`config.mk`:
```
export PLATFORM = ihp-sg13g2
export DESIGN_NAME = onehot_encoder
export DESIGN_NICKNAME = d
export VERILOG_FILES = /design/src/rtl/onehot_encoder.sv
export SDC_FILE = /design/constraint.sdc
export NUM_CORES = 1
export LEC_CHECK = 0
export BUFFER_PORTS_ARGS = -buffer_cell sg13g2_buf_2
export CAP_MARGIN = 20
export CORE_MARGIN = 20
export CORE_UTILIZATION = 35
export CTS_CLUSTER_SIZE = 4
export DETAILED_ROUTE_END_ITERATION = 16
export SYNTH_ARGS = -nofsm -noshare
export SYNTH_HDL_FRONTEND = slang
export SYNTH_SLANG_ARGS = --single-unit
```
`constraint.sdc`:
```
create_clock -name clk -period 2 [get_ports clk]
set_input_delay 0.2 -clock clk [delete_from_list [all_inputs] [get_ports clk]]
set_output_delay 0.2 -clock clk [all_outputs]
set_load 0.02 [all_outputs]
```
`src/rtl/onehot_encoder.sv`:
```
// onehot_encoder: encodes a one-hot input vector into the index of its lowest
// set bit. Vectors that are all-zero or multi-hot are flagged with out_err.
// Results pass through a 2-entry FIFO with valid/ready handshakes on both
// sides. With FIFO empty, a result appears on the cycle after it is accepted.
// Optional feature: define ONEHOT_ENCODER_ERRCNT_EN to enable err_cnt. It is a
// saturating count of accepted erroneous vectors. When the macro is undefined,
// err_cnt is tied to zero.
module onehot_encoder #(
    parameter int WIDTH = 8,
    parameter int IDX_W = $clog2(WIDTH)
) (
    input  logic             clk,
    input  logic             rst_n,
    input  logic             in_valid,
    output logic             in_ready,
    input  logic [WIDTH-1:0] in_vec,
    output logic             out_valid,
    input  logic             out_ready,
    output logic [IDX_W-1:0] out_idx,
    output logic             out_err,
    output logic [7:0]       err_cnt
);

    // FIFO entry layout: {err, idx}
    logic [IDX_W:0]   mem_q [2];
    logic             wr_ptr_q, wr_ptr_d;
    logic             rd_ptr_q, rd_ptr_d;
    logic [1:0]       count_q, count_d;
    logic             out_valid_q;
    logic [IDX_W-1:0] out_idx_q;
    logic             out_err_q;

    logic [IDX_W-1:0] enc_idx;
    logic [IDX_W:0]   ones;
    logic             enc_err;
    logic [IDX_W:0]   new_entry;
    logic [IDX_W:0]   head_d;
    logic             push;
    logic             pop;

    // Lowest set bit wins; scanning downward leaves the lowest index last.
    // An all-zero vector falls through to index 0.
    always_comb begin
        enc_idx = '0;
        ones    = '0;
        for (int i = WIDTH - 1; i >= 0; i--) begin
            if (in_vec[i]) begin
                enc_idx = IDX_W'(i);
            end
            ones = ones + {{IDX_W{1'b0}}, in_vec[i]};
        end
        enc_err   = (ones != (IDX_W+1)'(1));
        new_entry = {enc_err, enc_idx};
    end

    // Ready is derived from the registered count only.
    // This keeps in_ready free of any path from out_ready.
    assign in_ready = rst_n && (count_q != 2'd2);
    assign push     = in_valid && in_ready;
    assign pop      = out_valid_q && out_ready;

    // Compute the next pointer and occupancy values.
    // Also select the entry that will be at the head after this edge.
    always_comb begin
        wr_ptr_d = wr_ptr_q ^ push;
        rd_ptr_d = rd_ptr_q ^ pop;
        count_d  = count_q;
        if (push && !pop) begin
            count_d = count_q + 2'd1;
        end else if (!push && pop) begin
            count_d = count_q - 2'd1;
        end
        // If the new head slot is the one being written this edge, bypass the
        // incoming entry. This covers both an empty FIFO and push-with-pop at
        // count 1.
        if (push && (rd_ptr_d == wr_ptr_q)) begin
            head_d = new_entry;
        end else begin
            head_d = mem_q[rd_ptr_d];
        end
    end

    // Store the payload; it needs no reset because count gates its use.
    always_ff @(posedge clk) begin
        if (push) begin
            mem_q[wr_ptr_q] <= new_entry;
        end
    end

    // Update the pointers, count and registered output stage.
    // The output payload holds its last value while the FIFO is empty.
    always_ff @(posedge clk) begin
        if (!rst_n) begin
            wr_ptr_q    <= 1'b0;
            rd_ptr_q    <= 1'b0;
            count_q     <= 2'd0;
            out_valid_q <= 1'b0;
            out_idx_q   <= '0;
            out_err_q   <= 1'b0;
        end else begin
            wr_ptr_q    <= wr_ptr_d;
            rd_ptr_q    <= rd_ptr_d;
            count_q     <= count_d;
            out_valid_q <= (count_d != 2'd0);
            if (count_d != 2'd0) begin
                out_err_q <= head_d[IDX_W];
                out_idx_q <= head_d[IDX_W-1:0];
            end
        end
    end

    assign out_valid = out_valid_q;
    assign out_idx   = out_idx_q;
    assign out_err   = out_err_q;

`ifdef ONEHOT_ENCODER_ERRCNT_EN
    logic [7:0] err_cnt_q;

    // Count accepted erroneous vectors, saturating at 255.
    always_ff @(posedge clk) begin
        if (!rst_n) begin
            err_cnt_q <= 8'd0;
        end else if (push && enc_err && (err_cnt_q != 8'hFF)) begin
            err_cnt_q <= err_cnt_q + 8'd1;
        end
    end

    assign err_cnt = err_cnt_q;
`else
    assign err_cnt = 8'd0;
`endif

endmodule

```
# Word level (Yosys, flattened, before mapping)
# Memories as Yosys holds them, arrays and structs flattened. A register that Yosys moved wholly into a read port is not among the register bits.
# Index checks and enable logic that the tools add are counted.
# op_classes
eq_ne	2
bitwise	2
muxes	12
reduce_logical	9
add_sub_neg	9
# ops
operator	n
$mux W3	8
$add A4 B1 Y4	4
$logic_and A1 B1 Y1	5
$add A3 B1 Y4	1
$mux W2	2
$ne A4 B1 Y1 const B	1
$add A2 B1 Y3	1
$logic_not A1 Y1	3
$add A1 B1 Y2	1
$add A2 B1 Y2 const B	1
$mux W1	2
$ne A2 B2 Y1 const B	1
$reduce_bool A2 Y1	1
$sub A2 B1 Y2 const B	1
$xor A1 B1 Y1	2
# word_totals
ram_bits	8
input_bits	12
ff_bits	5
out_inout_bits	14
n_memories	1
# mem_list
name	depth	width	read_ports	rd_ports_with_merged_regs	write_ports	line_no	source
mem_q	2	4	1	1	1	25	logic [IDX_W:0] mem_q [2];

# Longest topological paths before layout
# logic_depth
ltp_word	8
mapped_depth	6
ltp_nobuf	6

# Worst setup path after synthesis
# Ideal clock, no wire load.
# synth_timing
path_kind	flip-flop to flip-flop
start	reg out_valid_q (netlist: out_valid)
end	reg out_idx_q[0] (netlist: out_idx[0]) (read register of mem_q)
path_slack_ps	691
arrival_time_ps	1190
path_buffers	0
path_stages_with_launch	7
path_cell_list	dfrbpq_1 and2_2 xnor2_1 xor2_1 nand2_2 mux2_1 a21o_1
# synth_between
elab_chain_cells	5
# synth_lines
element	line_no	source
start, declared	29	logic out_valid_q;
start signal, assigned	104	out_valid_q <= (count_d != 2'd0);
$logic_and A1 B1 Y1 (*)	60	assign pop = out_valid_q && out_ready;
$logic_and A1 B1 Y1 / $logic_not A1 Y1 (equally long branches)	70, 68	
$mux W2 / $logic_and A1 B1 Y1 (equally long branches)	70, 68	
$mux W2	68	if (push && !pop) begin
$reduce_bool A2 Y1	105	if (count_d != 2'd0) begin
end, declared	30	logic [IDX_W-1:0] out_idx_q;
# Mark *: on every way between the ends. The rest lies on a longest branch, timed or not.
# A chain may end at the register's enable or synchronous reset.

# Final worst setup path
# layout_timing
start	reg count_q[0]
end	reg out_err_q (netlist: out_err) (read register of mem_q)
# layout_between
elab_chain_cells	8
# layout_lines
element	line_no	source
start, declared	28	logic [1:0] count_q, count_d;
start signal, assigned	103	count_q <= count_d;
$ne A2 B2 Y1	58	assign in_ready = rst_n && (count_q != 2'd2);
$logic_and A1 B1 Y1	58	
$logic_and A1 B1 Y1	59	assign push = in_valid && in_ready;
$logic_not A1 Y1	70	end else if (!push && pop) begin
$logic_and A1 B1 Y1	70	
$mux W2	70	
$mux W2 (*)	68	
$reduce_bool A2 Y1 (*)	105	
end, declared	31	logic out_err_q;
# Marks and branches as above.

==> results.toml <==
[place]
dp.cells = 160
place.gp.congestion = 0.5153
io_buffers = 17
dp_hpwl_mm = 3.011
placed_area_um2 = 2241
dp_slack_ps = 585.8

[floorplanning]
well_tap_count = 0
core_area_um2 = 5343
rows = 19
start_util_pct = 36.88
die-area_um2 = 13230
ios = 26
die_h_um = 115.0
die_x_um = 115.0

[sta]
maxSlewViolCount = 0
fin_crit_sh_pct = 62.60
tightest_slew_ps = 311.1
setup_ws_ps = 748.1
rsz0062_at_grt = "no"
tns_ps = 0
max_freq_mhz = 798.8
setup_viol = 0
fin_hold_ws_ps = 203.6
clock-skew-final_ps = 3.826
final_hold_viol_count = 0
slew_headroom_pct = 87.59
drv_fanout = 0
fin_crit_ps = 1252

[route]
via_per_inst = 5.577
routedWlPerCell_um = 21.79
wl_mm = 3.660
ant_nets = 0
first_pass_iters = 4
first_iter_violations = 85
num_vias = 937
drc = 0

[power_and_ir_drop]
internal-power_mw = 0.7848
pwr-share-seq_pct = 58.2
peakVddDrop_v = 0.002534
p_switching_mw = 0.2462
design_power_total_mw = 1.031
leakage_nw = 195.8
combPwrFrac_pct = 24.5
swShare_pct = 23.87
clock_power_share_pct = 17.3
powerDensity_nw_per_um2 = 442.6

[final_layout]
final_cell_mix = "dfrbpq_1, tiehi, buf_2"
fin_cells = 168
drive_gt1_share_pct = 16.07
multi_input_area_um2 = 1022
fillers = 339
finalCoreUtilization_pct = 43.60
seqCellArea_um2 = 832.8
n_antenna_cell = 0
num-nets-final = 179
stdcell_area_um2 = 2330
area_delta_synth_final_pct = 18.23

[cts]
cts_sinks = 17
postCtsHoldBufs = 0
ctsHtreeMaxLevel = 2
cts_made_buffers = 5
cts_resized = 0
cts_tree = "built"
clk_pin_slew_worst_paths_ps = 40
cts_root_buffer = "buf_4"
clk_path_buf_depth = 2
cts_setup_buffers = 0
clkLatencyLatePin_ps = 190

[synthesis]
synth_warnings = 1
synthCells = 127
syn_area_um2 = 1970
synth_cell_type_count = 30
synth.avg_cell_area_um2 = 15.52
yosysSeqAreaShare_pct = 42.27
ys_seq_elements = 17

[grt]
grt_max_degree = 9
grt_pass1_vias = 957
antenna_found_initial = 0
gr-total-overflow = 0
grt_pass1_wl_mm = 5.803
groute.usage.overall_pct = 4.143

[worst_setup_path]
r2r_end = "out_err$_SDFFE_PN0P_"
reg2reg_from = "count_q[0]$_SDFF_PN0_"
critPathCapture = "out_err$_SDFFE_PN0P_"
cp_cell_sequence = "xnor2_1 -> a221oi_1 -> inv_1 -> nor4_1 -> nor4_1"
cp-end-kind = "flip-flop"
required_ps = 2070
slowest_stage = "a221oi_1"
startpoint_type = "flip-flop"
crit_path_start = "count_q[0]$_SDFF_PN0_"
cp_common_cell = "nor4_1"
worstPathMaxFanout = 7
critical_path_class = "flip-flop to flip-flop"
crit_path_max_incr_delay_ps = 300
ff2ff_path_depth = 5
reg2reg_slack_ps = 750
arrival_ps = 1320

[job]
max_cap_violations = 0

[run_status]
status = "completed"

[hold_path]
hp-class = "input port to flip-flop"
holdPathStages = 3
-- per-layer routing --
| layer | routed length, um | global-route usage, % |
|---|---|---|
| Metal4 | 113 | 0 |
| Metal3 | 1562 | 6.144 |
| Metal5 | 0 | 0 |
| Metal2 | 1984 | 11.04 |
-- flip-flops by register name, indices dropped and copies added (netlist names) --
signal     count
rd_ptr_q       1
out_idx        3
mem_q          8
count_q        2
out_err        1
wr_ptr_q       1
out_valid      1
-- area by class of cell --
type	instances	share of cell area, %
inverter	8	1.869
multi-input combinational	92	43.85
sequential	17	35.75
clock buffer	5	3.115
tie	25	7.788
clock inverter	3	0.7009
timing repair buffer	18	6.931
-- power by group through the flow --
stage | clock [mW] | sequential [mW] | combinational (mW)
2_1_floorplan | 0 | 0.608 | 0.177
3_3_place_gp | 0 | 0.603 | 0.246
3_5_place_dp | 0 | 0.605 | 0.251
4_1_cts | 0.184 | 0.600 | 0.254
5_1_grt | 0.195 | 0.606 | 0.280
6_report | 0.179 | 0.600 | 0.253
-- cell families after synthesis --
kind of cell	after synthesis	synth area share, %
AND/OR/NAND/NOR	53	24.68
AO/OA/AOI/OAI	19	10.31
flip-flops	17	42.27
buffers and inverters	16	5.157
multiplexers	11	10.22
XOR/XNOR	9	6.630
other	2	0.7367
-- synth_stat cells --
library cell / n / area share (%)
a21o_1: 2 / 1.3
a21oi_1: 8 / 3.7
a221oi_1: 4 / 2.9
a22oi_1: 1 / 0.55
and2_1: 1 / 0.46
and2_2: 1 / 0.55
and3_1: 1 / 0.64
and4_2: 1 / 0.83
buf_1: 8 / 2.9
dfrbpq_1: 17 / 42
inv_1: 8 / 2.2
mux2_1: 10 / 9.2
mux2_2: 1 / 1.0
nand2_1: 13 / 4.8
nand2_2: 1 / 0.55
nand2b_1: 3 / 1.4
nand3_1: 1 / 0.46
nand3b_1: 5 / 3.2
nor2_1: 11 / 4.1
nor2b_1: 4 / 1.8
nor2b_2: 1 / 0.64
nor3_1: 4 / 1.8
nor4_1: 4 / 2.2
o21ai_1: 4 / 1.8
or2_1: 1 / 0.46
or4_1: 1 / 0.74
tiehi: 1 / 0.37
tielo: 1 / 0.37
xnor2_1: 6 / 4.4
xor2_1: 3 / 2.2
-- worst max-delay path, delay by kind of cell, from the launching register on --
kind            cells  cell delay [ps]
simple gates        2              270
buf+inv             1              170
compound gates      1              300
xor+xnor            1              120
flops               1              270
-- how the worst min path moves through the flow --
stage	start	endpoint	slack, ps
floorplan	rst_n	count_q[1]$_SDFF_PN0_	290
global placement	mem_q[1][2]$_DFFE_PP_	mem_q[1][2]$_DFFE_PP_	310
detailed placement	mem_q[1][2]$_DFFE_PP_	mem_q[1][2]$_DFFE_PP_	310
CTS	rst_n	count_q[1]$_SDFF_PN0_	200
global route	rst_n	count_q[1]$_SDFF_PN0_	200
finish	rst_n	count_q[1]$_SDFF_PN0_	200
(Power assumes the default switching activity.)
